==> src/rtl/ts_pkg.sv <==
// Shared definitions for the TS packet multiplexer slice.
//   TS_PKT_LEN   : bytes per transport-stream packet
//   TS_SYNC_BYTE : value every packet must start with
//   TS_NUM_CH    : tuner channel count
//   ts_state_e   : read-sequencer states
package ts_pkg;
  localparam int         TS_PKT_LEN   = 188;
  localparam logic [7:0] TS_SYNC_BYTE = 8'h47;
  localparam int         TS_NUM_CH    = 4;

  typedef enum logic [1:0] {
    IDLE = 2'd0,
    READ = 2'd1,
    GAP  = 2'd2
  } ts_state_e;
endpackage

==> src/rtl/ts_packet_mux_if.sv <==
// Bus bundle between the per-tuner FIFO stages, the mux and the output logic.
//   GOT_FULL_PACKET : per-channel "FIFO holds a whole packet"
//   DATA_IN         : per-channel FIFO q, channel i on [8i+7:8i]
//   RD_REQ          : per-channel FIFO read strobe (one-hot or zero)
//   DATA_OUT/D_VALID/P_SYNC/CH_OUT/SYNC_ERR : serialised TS stream
// master = the mux, slave = the surrounding FIFOs / output consumer.
interface ts_packet_mux_if
  import ts_pkg::*;
#(
  parameter int NUM_CH = TS_NUM_CH
);
  localparam int CH_W = $clog2(NUM_CH);

  logic [NUM_CH-1:0]   GOT_FULL_PACKET;
  logic [8*NUM_CH-1:0] DATA_IN;
  logic [NUM_CH-1:0]   RD_REQ;
  logic [7:0]          DATA_OUT;
  logic                D_VALID;
  logic                P_SYNC;
  logic [CH_W-1:0]     CH_OUT;
  logic                SYNC_ERR;

  modport master (
    input  GOT_FULL_PACKET, DATA_IN,
    output RD_REQ, DATA_OUT, D_VALID, P_SYNC, CH_OUT, SYNC_ERR
  );

  modport slave (
    output GOT_FULL_PACKET, DATA_IN,
    input  RD_REQ, DATA_OUT, D_VALID, P_SYNC, CH_OUT, SYNC_ERR
  );
endinterface

==> src/rtl/rr_arbiter.sv <==
// Combinational round-robin pick.
//   req      : request vector
//   last_ptr : index granted last time; search starts at last_ptr+1 and wraps
//   gnt_vld  : any request present
//   gnt_idx  : chosen index (0 when gnt_vld=0)
module rr_arbiter #(
  parameter  int NUM_CH = 4,
  localparam int CH_W   = $clog2(NUM_CH)
) (
  input  logic [NUM_CH-1:0] req,
  input  logic [CH_W-1:0]   last_ptr,
  output logic              gnt_vld,
  output logic [CH_W-1:0]   gnt_idx
);
  logic [CH_W-1:0] cand;

  // Walk offsets from farthest to nearest so the nearest set bit wins last.
  always_comb begin
    gnt_vld = 1'b0;
    gnt_idx = '0;
    cand    = '0;
    for (int i = NUM_CH; i >= 1; i--) begin
      cand = CH_W'((int'(last_ptr) + i) % NUM_CH);
      if (req[cand]) begin
        gnt_vld = 1'b1;
        gnt_idx = cand;
      end
    end
  end
endmodule

==> src/rtl/ts_packet_mux.sv <==
// Round-robin TS packet multiplexer: grants one channel holding a full packet,
// reads exactly PKT_LEN bytes from its FIFO and serialises them on DATA_OUT
// with D_VALID, P_SYNC (first byte) and CH_OUT (source channel).
//   SYS_CLK : clock, rising edge
//   RST     : asynchronous active-low reset
//   bus     : ts_packet_mux_if.master (FIFO side + output stream)
// Latency: a byte requested in cycle t is on the outputs in cycle t+2
// (1 cycle FIFO read latency + 1 output register).
// Optional build macro TS_MUX_SYNC_CHECK_EN: flags packets whose first byte is
// not 0x47 on SYNC_ERR and counts them in sync_err_cnt; otherwise SYNC_ERR=0.
module ts_packet_mux
  import ts_pkg::*;
#(
  parameter int NUM_CH     = TS_NUM_CH,
  parameter int PKT_LEN    = TS_PKT_LEN,
  parameter int GAP_CYCLES = 0
) (
  input logic             SYS_CLK,
  input logic             RST,
  ts_packet_mux_if.master bus
);
  localparam int CH_W  = $clog2(NUM_CH);
  localparam int CNT_W = $clog2(PKT_LEN);
  localparam logic [CNT_W-1:0] LAST_BYTE = CNT_W'(PKT_LEN - 1);
  localparam logic [3:0]       GAP_LAST  = (GAP_CYCLES > 0) ? 4'(GAP_CYCLES - 1) : 4'd0;

  typedef struct packed {
    logic            first;
    logic [CH_W-1:0] ch;
  } s1_t;

  ts_state_e                     state;
  logic [CH_W-1:0]               cur_ch, last_ch, gnt_idx;
  logic                          gnt_vld;
  logic [CNT_W-1:0]              byte_cnt;
  logic [3:0]                    gap_cnt;
  logic                          rd_act;
  logic [NUM_CH-1:0]             rd_req;
  logic [NUM_CH-1:0][7:0]        din;
  logic [1:0]                    vld_pipe;  // [0]: FIFO q valid, [1]: D_VALID
  s1_t                           s1;
  logic [7:0]                    data_q;
  logic [CH_W-1:0]               ch_q;
  logic                          psync_q;

  assign din = bus.DATA_IN;

  rr_arbiter #(.NUM_CH(NUM_CH)) u_arb (
    .req      (bus.GOT_FULL_PACKET),
    .last_ptr (last_ch),
    .gnt_vld  (gnt_vld),
    .gnt_idx  (gnt_idx)
  );

  // Read sequencer
  always_ff @(posedge SYS_CLK or negedge RST) begin
    if (!RST) begin
      state    <= IDLE;
      cur_ch   <= '0;
      last_ch  <= CH_W'(NUM_CH - 1);
      byte_cnt <= '0;
      gap_cnt  <= '0;
    end else begin
      case (state)
        IDLE: if (gnt_vld) begin
          cur_ch   <= gnt_idx;
          last_ch  <= gnt_idx;
          byte_cnt <= '0;
          state    <= READ;
        end
        READ: begin
          byte_cnt <= byte_cnt + 1'b1;
          if (byte_cnt == LAST_BYTE) begin
            byte_cnt <= '0;
            gap_cnt  <= '0;
            state    <= (GAP_CYCLES > 0) ? GAP : IDLE;
          end
        end
        GAP: begin
          gap_cnt <= gap_cnt + 1'b1;
          if (gap_cnt == GAP_LAST) state <= IDLE;
        end
        default: state <= IDLE;
      endcase
    end
  end

  assign rd_act = (state == READ);

  always_comb begin
    rd_req = '0;
    if (rd_act) rd_req[cur_ch] = 1'b1;
  end

  // Pipeline runs independently of the sequencer so bursts drain on their own.
  always_ff @(posedge SYS_CLK or negedge RST) begin
    if (!RST) begin
      vld_pipe <= '0;
      s1       <= '0;
      data_q   <= '0;
      ch_q     <= '0;
      psync_q  <= 1'b0;
    end else begin
      vld_pipe <= {vld_pipe[0], rd_act};
      s1.first <= rd_act && (byte_cnt == '0);
      s1.ch    <= cur_ch;
      psync_q  <= vld_pipe[0] && s1.first;
      if (vld_pipe[0]) begin
        data_q <= din[s1.ch];
        ch_q   <= s1.ch;
      end
    end
  end

  assign bus.RD_REQ   = rd_req;
  assign bus.DATA_OUT = data_q;
  assign bus.D_VALID  = vld_pipe[1];
  assign bus.P_SYNC   = psync_q;
  assign bus.CH_OUT   = ch_q;

`ifdef TS_MUX_SYNC_CHECK_EN
  // Evaluated on the byte entering the output register so the pulse lines
  // up with P_SYNC.
  logic        bad_sync;
  logic        sync_err_q;
  logic [15:0] sync_err_cnt;

  assign bad_sync = vld_pipe[0] && s1.first && (din[s1.ch] != TS_SYNC_BYTE);

  always_ff @(posedge SYS_CLK or negedge RST) begin
    if (!RST) begin
      sync_err_q   <= 1'b0;
      sync_err_cnt <= '0;
    end else begin
      sync_err_q <= bad_sync;
      if (bad_sync && (sync_err_cnt != 16'hFFFF)) sync_err_cnt <= sync_err_cnt + 1'b1;
    end
  end

  assign bus.SYNC_ERR = sync_err_q;
`else
  assign bus.SYNC_ERR = 1'b0;
`endif
endmodule

==> src/flat_wrapper.sv <==
// flat-port wrapper written by rule: the top's interface ports become plain ports
module ts_packet_mux_flat import ts_pkg::*;
#(
  parameter int NUM_CH     = TS_NUM_CH,
  parameter int PKT_LEN    = TS_PKT_LEN,
  parameter int GAP_CYCLES = 0
)
  (SYS_CLK, RST, bus_GOT_FULL_PACKET, bus_DATA_IN, bus_RD_REQ, bus_DATA_OUT, bus_D_VALID, bus_P_SYNC, bus_CH_OUT, bus_SYNC_ERR);
  ts_packet_mux_if #(.NUM_CH(NUM_CH)) bus_i ();
  input logic SYS_CLK;
  input logic RST;
  input wire logic [$bits(bus_i.GOT_FULL_PACKET)-1:0] bus_GOT_FULL_PACKET;
  input wire logic [$bits(bus_i.DATA_IN)-1:0] bus_DATA_IN;
  output wire logic [$bits(bus_i.RD_REQ)-1:0] bus_RD_REQ;
  output wire logic [$bits(bus_i.DATA_OUT)-1:0] bus_DATA_OUT;
  output wire logic [$bits(bus_i.D_VALID)-1:0] bus_D_VALID;
  output wire logic [$bits(bus_i.P_SYNC)-1:0] bus_P_SYNC;
  output wire logic [$bits(bus_i.CH_OUT)-1:0] bus_CH_OUT;
  output wire logic [$bits(bus_i.SYNC_ERR)-1:0] bus_SYNC_ERR;
  assign bus_i.GOT_FULL_PACKET = bus_GOT_FULL_PACKET;
  assign bus_i.DATA_IN = bus_DATA_IN;
  assign bus_RD_REQ = bus_i.RD_REQ;
  assign bus_DATA_OUT = bus_i.DATA_OUT;
  assign bus_D_VALID = bus_i.D_VALID;
  assign bus_P_SYNC = bus_i.P_SYNC;
  assign bus_CH_OUT = bus_i.CH_OUT;
  assign bus_SYNC_ERR = bus_i.SYNC_ERR;
  ts_packet_mux #(.NUM_CH(NUM_CH), .PKT_LEN(PKT_LEN), .GAP_CYCLES(GAP_CYCLES)) u_core (.SYS_CLK(SYS_CLK), .RST(RST), .bus(bus_i));
endmodule
==> config.mk <==
export PLATFORM = ihp-sg13g2
export DESIGN_NAME = ts_packet_mux_flat
export DESIGN_NICKNAME = d
export VERILOG_FILES = /design/src/rtl/ts_pkg.sv /design/src/rtl/ts_packet_mux_if.sv /design/src/rtl/rr_arbiter.sv /design/src/rtl/ts_packet_mux.sv /design/src/flat_wrapper.sv
export SDC_FILE = /design/constraint.sdc
export NUM_CORES = 1
export LEC_CHECK = 0
export BUFFER_PORTS_ARGS = -buffer_cell sg13g2_buf_2
export CORE_ASPECT_RATIO = 1.25
export CORE_MARGIN = 20
export CORE_UTILIZATION = 45
export DETAILED_ROUTE_END_ITERATION = 6
export PLACE_DENSITY = 0.77
export SLEW_MARGIN = 20
export SYNTH_ARGS = -nofsm -noshare
export SYNTH_HDL_FRONTEND = slang
export SYNTH_SLANG_ARGS = --single-unit
export TNS_END_PERCENT = 50
==> constraint.sdc <==
create_clock -name SYS_CLK -period 1.8 [get_ports SYS_CLK]
set_input_delay 0.27 -clock SYS_CLK [delete_from_list [all_inputs] [get_ports SYS_CLK]]
set_output_delay 0.27 -clock SYS_CLK [all_outputs]
set_load 0.02 [all_outputs]
# Yosys cells after proc, flatten, opt, wreduce, memory -nomap -nowiden
# Cells that the tools add are included.
[classes]
n_div = 0
muxes = 30
n_reduce_logical = 12
n_bitwise = 0
order_cmp = 7
n_eq_ne = 6
n_mul = 0
n_shift = 0
addsub = 6
[op_table]
columns = ["op", "count"]
rows = [
  ["8-bit 2-to-1 mux", 3],
  ["2-bit by 3-bit less-than comparator with 1-bit output (second input constant)", 6],
  ["8-bit binary-select mux with 2-bit select", 1],
  ["8-bit case mux with 2 select lines", 1],
  ["2-bit 2-to-1 mux", 7],
  ["1-bit 2-to-1 mux", 9],
  ["8-bit by 1-bit adder with 8-bit output (second input constant)", 1],
  ["1-bit binary-select mux with 2-bit select", 4],
  ["8-bit == test (second input constant)", 1],
  ["8-bit zero test", 1],
  ["4-bit 2-to-1 mux", 2],
  ["4-bit case mux with 2 select lines", 1],
  ["2-bit case mux with 3 select lines", 1],
  ["2-bit AND reduction", 3],
  ["2-bit by 1-bit adder with 2-bit output (second input constant)", 2],
  ["2-bit adder (second input constant)", 2],
  ["4-bit by 1-bit adder with 4-bit output (second input constant)", 1],
  ["4-bit zero test", 1],
  ["2-bit by 1-bit inequality test with 1-bit output (second input constant)", 2],
  ["2-bit nonzero test", 2],
  ["1-bit logical AND", 3],
  ["3-bit AND reduction", 1],
  ["1-bit demux with 2-bit select", 1],
  ["2-bit by 1-bit == test with 1-bit output (second input constant)", 1],
  ["other kinds (4)", 4],
]
[totals]
input_bits = 38
memories = 0
mem_bits_ro = 0
elab_cells = 72
mem_bits_rw = 0
regBits = 34
latch_bits = 0

# Longest topological paths before layout
# Gate-level depths: netlist (run 1).
[logic_depth]
depth_word = 9
ltp_mapped = 5

# Hierarchy
# From an unflattened synthesis (run 1), not the netlist that was laid out.
[unflattened]
cells_unflattened = 129
hier_area_um2 = 2694.3
[by_module_without_submodules]
columns = ["module", "instances", "cells_per_inst", "area_each_um2"]
rows = [
  ["ts_packet_mux", 1, 114, 2552.9],
  ["rr_arbiter", 1, 15, 141.5],
]

# Least setup slack after synthesis (run 1)
# OpenSTA, ideal clock, no wires.
[synth_timing]
kind = "input to register"
startpoint = "in bus_GOT_FULL_PACKET[2]"
endpoint = "reg u_core.byte_cnt[5]"
arrival_ps = 823
path_stages = 5
path_buffers = 1
required_time_ps = 1683
setup_ps = 117
path_slack_ps = 860
path_cell_list = "nor4_2 > and2_1 > buf_8 > a21o_1 > a21o_1"
[synth_between]
elab_chain_len = 8
word_cells_on_any_way = 14
cone_classes = "1 x eq/ne; 12 x mux; 1 x reduce/logical"
[synth_lines]
columns = ["item", "line_no", "text"]
rows = [
  ["start: declaration", "flat_wrapper.sv:12", "input wire logic [$bits(bus_i.GOT_FULL_PACKET)-1:0] bus_GOT_FULL_PACKET;"],
  ["1-bit binary-select mux with 2-bit select", "rr_arbiter.sv:24", "if (req[cand]) begin"],
  ["1-bit 2-to-1 mux (not written as such)", "rr_arbiter.sv:24", ""],
  ["1-bit 2-to-1 mux (3 in series)", "rr_arbiter.sv:24", ""],
  ["1-bit 2-to-1 mux (*)", "rr_arbiter.sv:24", ""],
  ["2-bit by 1-bit inequality test with 1-bit output (no line) (*)", "n/a", ""],
  ["2-bit AND reduction (no line) (*)", "n/a", ""],
  ["end signal: assignment", "ts_packet_mux.sv:72", "byte_cnt <= byte_cnt + 1'b1;"],
  ["end: declaration", "ts_packet_mux.sv:35", "logic [CNT_W-1:0] byte_cnt;"],
]
# Every way passes the cells marked *; elsewhere a longest branch is shown, timed or not. The select of a mux whose other input is x is not followed.
# A chain may end at the register's enable or synchronous reset.

# Worst setup path after layout (run 1)
[layout_timing]
startpoint = "reg u_core.s1[0] (netlist name)"
endpoint = "reg u_core.data_q[5] (netlist: u_core.bus.DATA_OUT[5])"
[layout_between]
elab_chain_len = 2
[layout_lines]
columns = ["item", "line_no", "text"]
rows = [
  ["start: declaration", "ts_packet_mux.sv:41", "s1_t s1;"],
  ["8-bit binary-select mux with 2-bit select", "ts_packet_mux.sv:109", "data_q <= din[s1.ch];"],
  ["8-bit 2-to-1 mux (not written as such)", "ts_packet_mux.sv:109", ""],
  ["end signal: assignment", "ts_packet_mux.sv:109", ""],
  ["end: declaration", "ts_packet_mux.sv:42", "logic [7:0] data_q;"],
]
# Every way passes these cells. The select of a mux whose other input is x is not followed.

==> results.json, run 1 <==
{
  "power_density_nw_per_um2": 585,
  "ant_nets": 0,
  "gr-usage-metal4_pct": 0.0355,
  "fin_crit_sh_pct": 58.5,
  "drv_fanout": 0,
  "root_buffer": "buf_4",
  "grt_start_max_net_pins": 9,
  "cts-hold-fix-buffers": 0,
  "drc": 0,
  "dp.final_hpwl_um": 4490,
  "relSlewSlack_pct": 87.6,
  "rr_startpoint": "u_core.s1[0]",
  "hold_viol": 0,
  "yosysWarningCount": 1,
  "area_delta_synth_final_pct": 22.5,
  "place.gp.congestion": 0.597,
  "peakVddDrop_mv": 2.42,
  "synth.area.mux_share_pct": 18.0,
  "portBuffers": 53,
  "rsz0062_at_grt": "false",
  "critPathMaxFanout": 8,
  "min_from": "u_core.cur_ch[0]",
  "drt_first_pass_iters": 4,
  "final_nets": 235,
  "ys_ff_latch": 29,
  "num_tap_cells": 0,
  "nFillCells": 290,
  "yosys.area_share.simple_pct": 16.7,
  "synth_xor_area_share_pct": 0,
  "synth_comb_area_leader": "multiplexers",
  "cts-htree-levels": 3,
  "busiest_layer": "Metal2",
  "reg2reg_depth": 3,
  "total_power_w": 0.00194,
  "clock-sinks": 29,
  "cts_buffers": 9,
  "worstSkewPairLatency_ns": 0.21,
  "synth_cells": 131,
  "die_h_um": 127,
  "track_usage_pct": 5.63,
  "wl_um": 5450,
  "post_cts_resized": 0,
  "via_count": 1226,
  "min_path_type": "flop to flop",
  "cts_tree": "done",
  "synth_fp_nets": 169,
  "placed_cells": 186,
  "antenna_found_initial": 0,
  "synth.distinct_cells": 25,
  "wl_per_cell_um": 27.5,
  "core_area_um2": 5750,
  "dieArea_um2": 13900,
  "setup_viol": 0,
  "grt_overflow_total": 0,
  "die_x_um": 109,
  "rows": 22,
  "grt_pass1_wl_um": 8440,
  "final-seq-area_um2": 1420,
  "cts_setup_buffers": 0,
  "drt_iter0_drc": 81,
  "clk_pin_slew_ns": 0.03,
  "grt_use_metal3_pct": 9.40,
  "worst_slew_pin_slew_ns": 0.310,
  "crit_arrival_ns": 1.14,
  "drv_cap": 0,
  "whs_path_depth": 0,
  "initial_utilization_pct": 47.1,
  "avgViaCountPerCell": 6.19,
  "drive_above_1_share_pct": 32.3,
  "layout_common_cells": "buf_2 (54), dfrbpq_1 (29), o21ai_1 (12), nor2_1 (11), mux2_1 (10)",
  "final_common_cell": "buf_2",
  "required_ns": 1.89,
  "path_class": "flop to flop",
  "grt_use_metal2_pct": 13.7,
  "p_leak_nw": 175,
  "worstSetupStartpoint": "u_core.s1[0]",
  "crit_path_end_kind": "flop",
  "synth.avg_cell_area_um2": 20.7,
  "clk_path_buf_depth": 2,
  "timing.fmax_mhz": 950,
  "seq_area_frac_synth_pct": 52.4,
  "drv_slew": 0,
  "cp-start-kind": "flop",
  "status": "finished clean",
  "finalNonFillerCells": 198,
  "top_level_ports": 55,
  "grt_pass1_vias": 1249,
  "synth_compound_area_share_pct": 8.70,
  "finalClockSkew_ns": 0.00198,
  "fin_crit_ns": 1.05,
  "fin_tns_setup_ns": 0,
  "num_antenna_cells": 0,
  "netlist_area_um2": 2710,
  "multi_input_area_um2": 1180
}
-- kinds of logic (layout without fill, tap and decap cells) --
logic type	count (synthesis)	count (layout)
buffers and inverters	11	78
flip-flops	29	29
AND/OR/NAND/NOR	49	49
AO/OA/AOI/OAI	23	23
other	1	1
multiplexers	18	18
-- area by class of cell --
cell class	instances	share of cell area [%]
Timing Repair Buffer	61	16.3
Multi-Input combinational cell	90	35.4
Inverter	5	0.820
Clock buffer	9	3.94
Tie cell	1	0.219
Clock inverter	3	0.492
Sequential cell	29	42.8
-- sequential cells by signal, indices dropped and copies added (netlist names) --
name                 cells
u_core.vld_pipe          2
u_core.state             1
u_core.bus.CH_OUT        2
u_core.bus.P_SYNC        1
u_core.s1                3
u_core.last_ch           2
u_core.byte_cnt          8
u_core.cur_ch            2
u_core.bus.DATA_OUT      8
-- layer usage --
| metal | share of wire [%] | routed length, um |
|---|---|---|
| Metal3 | 50 | 2710 |
| Metal4 | 1.7 | 91 |
| Metal5 | 0 | 0 |
| Metal2 | 49 | 2650 |
-- critical path: stages, from the launching register on --
cell and delay, ns:
dfrbpq_1 0.37, buf_1 0.19, mux4_1 0.25, mux2_1 0.12
-- Yosys cell counts --
library cell  instances  area (um^2)
buf_8                 2         47.2
nor4_1                1         10.9
nand3_1               3         27.2
a21o_1                5         63.5
buf_2                 1         9.07
nor4_2                1         21.8
buf_1                 3         21.8
nand2_1               6         43.5
nor2_1               11         79.8
mux2_1               10          181
mux4_1                8          305
nand4_1               4         43.5
a22oi_1               2         21.7
nor2b_1               4         36.3
inv_1                 5         27.2
a21oi_1               3         27.2
and2_1                4         36.3
o21ai_1              12          109
tielo                 1         7.26
a221oi_1              1         14.5
and4_1                2         29.0
nand2b_1              5         45.4
and3_1                2         25.4
dfrbpq_1             29         1420
nor3_1                6         54.4
-- final timing paths --
kind	end	slack (ns)
max	u_core.bus.DATA_OUT[5]	0.75
min	u_core.s1[0]	0.23
max reg2reg	u_core.bus.DATA_OUT[5]	0.75
min reg2reg	u_core.s1[0]	0.23
max in group asynchronous	u_core.bus.CH_OUT[0]	1.03
min in group asynchronous	u_core.byte_cnt[7]	0.31
-- metrics by stage --
step | setup WS, ns | instance area [um^2] | util (%) | hold WS (ns)
floorplan | 0.860 | 2710 | - | 0.208
global placement | 0.712 | 3170 | 55.2 | 0.217
global route | 0.685 | 3320 | 57.7 | 0.238
finish | 0.747 | 3320 | 57.7 | 0.230
CTS | 0.734 | 3320 | 57.7 | 0.233
detailed placement | 0.668 | 3170 | 55.2 | 0.223
-- report_power, final --
part	switching, W	internal (W)	total, W
sequential	0.0000990	0.00107	0.00117
clock	0.000147	0.000187	0.000334
combinational	0.000194	0.000244	0.000438
total	0.000440	0.00150	0.00194
(Power assumes the default switching activity.)
==> inputs of run 2 (changes only) <==
--- a/config.mk
+++ b/config.mk
@@ -5,12 +5,13 @@
 export SDC_FILE = /design/constraint.sdc
 export NUM_CORES = 1
 export LEC_CHECK = 0
+export ABC_AREA = 1
 export BUFFER_PORTS_ARGS = -buffer_cell sg13g2_buf_2
 export CORE_ASPECT_RATIO = 1.25
 export CORE_MARGIN = 20
 export CORE_UTILIZATION = 45
 export DETAILED_ROUTE_END_ITERATION = 6
-export PLACE_DENSITY = 0.77
+export PLACE_DENSITY = 0.75
 export SLEW_MARGIN = 20
 export SYNTH_ARGS = -nofsm -noshare
 export SYNTH_HDL_FRONTEND = slang
==> constraint.sdc (replaced) <==
create_clock -name SYS_CLK -period 1.1 [get_ports SYS_CLK]
set_input_delay 0.165 -clock SYS_CLK [delete_from_list [all_inputs] [get_ports SYS_CLK]]
set_output_delay 0.165 -clock SYS_CLK [all_outputs]
set_load 0.02 [all_outputs]
==> run 2 against run 1 <==
Compared with the run above:
- clock skew increased by 0.0014 ns
- die area increased by 6.4%
- sequential power increased by 18%
- hold slack got worse by 0.054 ns
- worst setup slack got worse by 0.69 ns
- total power increased by 6.5%
- count of clock-buffer cells in the layout unchanged
==> results.json, run 2 <==
{
  "die_h_um": 131,
  "synth_top_area_share_pct": 47.7,
  "timing.critical_path.mode_cell": "nand2_1",
  "finalClockSkew_ns": 0.00334,
  "worst_slew_pin_slew_ns": 0.222,
  "ant_nets": 0,
  "finalNonFillerCells": 285,
  "cp-start-kind": "flop",
  "reg2reg_depth": 7,
  "yosys-top-cells-count": "nand2_1 (36), o21ai_1 (35), dfrbpq_1 (29)",
  "clk_pin_slew_ns": 0.04,
  "cp_top_family": "simple AND/OR/NAND/NOR gates",
  "cts_tree": "done",
  "initial_utilization_pct": 47.2,
  "power_density_nw_per_um2": 555,
  "final_common_cell": "buf_2",
  "path_class": "flop to flop",
  "synth_fp_nets": 242,
  "grt_start_max_net_pins": 9,
  "final_critical_path_setup_slack_ns": 0.0575,
  "die_x_um": 113,
  "area_delta_synth_final_pct": 25.1,
  "dpl_cell_area_um2": 3510,
  "grt_overflow_total": 0,
  "grt_pass1_wl_um": 8860,
  "cts-htree-levels": 3,
  "required_ns": 1.18,
  "root_buffer": "buf_4",
  "place.gp.congestion": 0.508,
  "drt_first_pass_iters": 4,
  "wl_per_cell_um": 21.1,
  "reg2reg_setup_slack_ns": 0.06,
  "via_count": 1534,
  "grt_pass1_vias": 1465,
  "dp.final_hpwl_um": 4740,
  "fin_crit_sh_pct": 94.8,
  "wl_um": 6000,
  "slowest_delay_ns": 0.26,
  "synth_cells": 204,
  "rr_startpoint": "u_core.last_ch[0]",
  "portBuffers": 53,
  "synth.avg_cell_area_um2": 14.6,
  "final_nets": 322,
  "drv_fanout": 0,
  "synth-main-ff-cell": "dfrbpq_1",
  "timing.fmax_mhz": 959,
  "cts_buffers": 9,
  "synthMostInstantiatedCell": "nand2_1",
  "crit_chain": "nand2_1, nand2_1, nand2_2, nand2b_2, nor2_2, nand2_1, o21ai_1",
  "clk_path_buf_depth": 2,
  "antenna_found_initial": 0,
  "dieArea_um2": 14800,
  "cts-hold-fix-buffers": 0,
  "synth.area.top_cells": "dfrbpq_1 (48%), o21ai_1 (11%), nand2_1 (8.8%)",
  "drive_above_1_share_pct": 28.8,
  "fin_crit_ns": 1.04,
  "r2r_end": "u_core.byte_cnt[2]",
  "ys_ff_latch": 29,
  "relSlewSlack_pct": 91.1,
  "num_tap_cells": 0,
  "slowest_stage": "dfrbpq_2",
  "critPathMaxFanout": 8,
  "top_level_ports": 55,
  "worstSkewPairLatency_ns": 0.21,
  "drv_cap": 0,
  "core_area_um2": 6300,
  "rows": 23,
  "final_cell_area_um2": 3720,
  "peakVddDrop_mv": 10.8,
  "setup_viol": 0,
  "min_path_type": "input pin to asynchronous set/reset pin",
  "pre_cts_ws_ns": -0.00408,
  "track_usage_pct": 5.50,
  "layout_common_cells": "buf_2 (55), nand2_1 (36), o21ai_1 (35), dfrbpq_1 (26), inv_1 (25)",
  "avgViaCountPerCell": 5.38,
  "drc": 0,
  "drv_slew": 0,
  "drt_iter0_drc": 93,
  "netlist_area_um2": 2980,
  "crit_buf_inv": 0,
  "crit_arrival_ns": 1.12,
  "yosysWarningCount": 1,
  "hold_viol": 0,
  "p_leak_nw": 180,
  "total_power_w": 0.00207,
  "crit_path_end_kind": "flop",
  "clock-sinks": 29,
  "seq_area_frac_synth_pct": 47.7,
  "status": "finished clean",
  "synth.distinct_cells": 26,
  "num_antenna_cells": 0,
  "placed_cells": 266,
  "synth_largest_area_cell": "dfrbpq_1"
}
[run 2: cell types whose count changed after synthesis, moves of 5 or more]
cell / previous run / this run
inv_1: 5 / 23
xnor2_1: 0 / 5
o21ai_1: 12 / 35
nand2_1: 6 / 36
a21oi_1: 3 / 12
mux4_1: 8 / 0
nor2_1: 11 / 18
[run 2: through the flow]
stage,TNS [ns],utilization (%),hold slack (ns)
after floorplan,0,-,0.213
after global placement,0,55.7,0.220
after detailed placement,-0.00408,55.7,0.226
after CTS,0,58.1,0.174
after global routing,-0.0288,59.1,0.168
final,0,59.1,0.176
[run 2: final cells by class]
type	count	area (um^2)
fillers	355	2580
flip-flops and latches	29	1430
multi-input cells	140	1310
repair buffers	76	659
inverters	27	174
clock buffers	9	131
clock inverters	3	16.3
tie cells	1	7.26
[run 2: report_power, final]
group | total (W) | switching, W | internal [W]
logic | 0.000132 | 0.0000660 | 0.0000661
clock network | 0.000554 | 0.000247 | 0.000306
registers | 0.00138 | 0.00000423 | 0.00138
[run 2: cell families (layout without fill, tap and decap cells)]
family,after synthesis,in the layout,synth area share [%]
AO/OA/AOI/OAI,49,49,15.1
XOR/XNOR,6,6,2.93
buffers and inverters,34,115,8.11
flip-flops,29,29,47.7
multiplexers,8,8,4.88
other,1,1,0.244
AND/OR/NAND/NOR,77,77,21.0
[run 2: worst max path at each step]
stage                             startpoint            endpoint  cells past startpoint
after detailed placement   u_core.last_ch[0]  u_core.byte_cnt[1]                      6
after global placement     u_core.last_ch[0]  u_core.byte_cnt[1]                      6
after CTS                    u_core.state[0]       bus_RD_REQ[3]                      3
final                      u_core.last_ch[0]  u_core.byte_cnt[2]                      7
after global routing       u_core.last_ch[0]  u_core.byte_cnt[2]                      8
after floorplan           u_core.byte_cnt[0]  u_core.byte_cnt[7]                      9
[run 2: layer usage]
layer / GRT usage [%] / vias up / routed length (um)
Metal1: - / 843 / -
Metal2: 13.4 / 669 / 3070
Metal3: 9.08 / 22 / 2810
Metal4: 0 / 0 / 125
Metal5: 0 / - / 0
[run 2: timing repair]
action / 4_1_cts / 5_1_grt
setup endpoints to repair: 8 / 11
pin swaps: 0 / 5
gates resized for setup: 1 / 5
setup buffers: 0 / 7
==> inputs of run 3 (changes only) <==
==> constraint.sdc (replaced) <==
create_clock -name SYS_CLK -period 1.3 [get_ports SYS_CLK]
set_input_delay 0.195 -clock SYS_CLK [delete_from_list [all_inputs] [get_ports SYS_CLK]]
set_output_delay 0.195 -clock SYS_CLK [all_outputs]
set_load 0.02 [all_outputs]
==> run 3 against run 2 <==
Compared with the run above:
- hold slack better by 0.034 ns
- first-iteration DRC count is 17% lower
- sequential share of layout area is 0.89 points higher
- clock skew hardly changed
- largest cell class unchanged
- largest power group unchanged
==> results.json, run 3 (synthesis gave the netlist of run 2 again) <==
{
  "core_area_um2": 6300,
  "die_h_um": 131,
  "num_antenna_cells": 0,
  "crit_path_end_kind": "flop",
  "status": "finished clean",
  "post_cts_resized": 0,
  "cts_tree": "done",
  "path_class": "flop to flop",
  "drive_above_1_share_pct": 26.9,
  "dieArea_um2": 14800,
  "slowest_stage": "dfrbpq_1",
  "fin_tns_setup_ns": 0,
  "final_common_cell": "buf_2",
  "drc": 0,
  "timing.critical_path.mode_cell": "nand2_1",
  "dp.final_hpwl_um": 4580,
  "track_usage_pct": 5.32,
  "cts_setup_buffers": 0,
  "drv_slew": 0,
  "final_critical_path_setup_slack_ns": 0.161,
  "cts_buffers": 9,
  "critPathMaxFanout": 8,
  "pre_cts_ws_ns": 0.189,
  "p_leak_nw": 182,
  "area_delta_synth_final_pct": 21.8,
  "fin_crit_sh_pct": 87.6,
  "grt_start_max_net_pins": 9,
  "worst_slew_pin_slew_ns": 0.324,
  "clk_path_buf_depth": 2,
  "root_buffer": "buf_4",
  "multi_input_area_um2": 1310,
  "num_tap_cells": 0,
  "die_x_um": 113,
  "wl_um": 5550,
  "place.gp.congestion": 0.508,
  "reg2reg_setup_slack_ns": 0.16,
  "rows": 23,
  "layout_common_cells": "buf_2 (53), nand2_1 (36), o21ai_1 (35), dfrbpq_1 (29), inv_1 (26)",
  "slowest_delay_ns": 0.32,
  "peakVddDrop_mv": 2.39,
  "fin_crit_ns": 1.14,
  "min_path_type": "input pin to asynchronous set/reset pin",
  "antenna_found_initial": 0,
  "drt_iter0_drc": 77,
  "setup_viol": 0,
  "finalClockSkew_ns": 0.00321,
  "hold_viol": 0,
  "grt_pass1_wl_um": 8600,
  "final_nets": 312,
  "rsz0062_at_grt": "false",
  "drt_first_pass_iters": 4,
  "crit_chain": "nand2_1, nand2_1, nand2_2, nand2b_2, nor2_2, nand2_1, o21ai_1",
  "clock-sinks": 29,
  "timing.fmax_mhz": 878,
  "nFillCells": 378,
  "drv_fanout": 0,
  "ant_nets": 0,
  "cp-start-kind": "flop",
  "crit_arrival_ns": 1.21,
  "grt_overflow_total": 0,
  "top_level_ports": 55,
  "portBuffers": 53,
  "grt_pass1_vias": 1439,
  "power_density_nw_per_um2": 480,
  "worstSkewPairLatency_ns": 0.21,
  "relSlewSlack_pct": 87.1,
  "dpl_cell_area_um2": 3480,
  "wl_per_cell_um": 20.2,
  "clk_pin_slew_ns": 0.04,
  "cts-hold-fix-buffers": 0,
  "drv_cap": 0,
  "final-seq-area_um2": 1420,
  "cts-htree-levels": 3,
  "avgViaCountPerCell": 5.28,
  "initial_utilization_pct": 47.2,
  "via_count": 1451,
  "final_cell_area_um2": 3630,
  "required_ns": 1.37
}
[run 3: cell count changes in the layout (fill, tap and decap cells not counted), sizes merged]
cell	previous run	this run
buf	85	75
[run 3: power by group]
part	switching (W)	total, W	internal, W
clock network	0.000200	0.000459	0.000259
registers	0.00000352	0.00117	0.00117
logic	0.0000549	0.000111	0.0000559
[run 3: final timing paths]
kind                                   start                 end  depth (start not counted)
setup / recovery           u_core.last_ch[0]  u_core.byte_cnt[3]                          7
min in group SYS_CLK        u_core.cur_ch[1]        u_core.s1[1]                          0
hold / removal                           RST  u_core.vld_pipe[1]                          1
hold reg to reg             u_core.cur_ch[1]        u_core.s1[1]                          0
max in group asynchronous                RST   u_core.last_ch[0]                          2
setup reg to reg           u_core.last_ch[0]  u_core.byte_cnt[3]                          7
[run 3: area by class of cell]
| class | count | area share, % |
|---|---|---|
| sequential | 29 | 39.2 |
| multi-input combinational | 140 | 36.0 |
| timing repair buffer | 66 | 15.9 |
| inverter | 27 | 4.65 |
| clock buffer | 9 | 3.60 |
| clock inverter | 3 | 0.450 |
| tie | 1 | 0.200 |
[run 3: routing by layer]
metal   up-vias  share of wire, %  wire (um)  track usage (%)
Metal2      618                50       2760             12.5
Metal4        0              0.54         30                0
Metal3        8                50       2770             9.13
Metal1      825                 -          -                -
Metal5        -                 0          0                0
[run 3: worst max-delay path: cells and delay by family (launching register included)]
kind               cells  cell delay (ns)
AOI/OAI and AO/OA      1             0.05
DFF                    1             0.32
and+or+nand+nor        6             0.63
[run 3: per-stage QoR]
stage | std cells | utilization [%] | total power, W | hold WS (ns)
5_1_grt | 275 | 57.5 | 0.00180 | 0.202
2_1_floorplan | 204 | - | 0.00122 | 0.213
4_1_cts | 275 | 57.5 | 0.00175 | 0.205
3_3_place_gp | 263 | 55.2 | 0.00129 | 0.222
6_report | 275 | 57.5 | 0.00174 | 0.211
3_5_place_dp | 263 | 55.2 | 0.00129 | 0.222
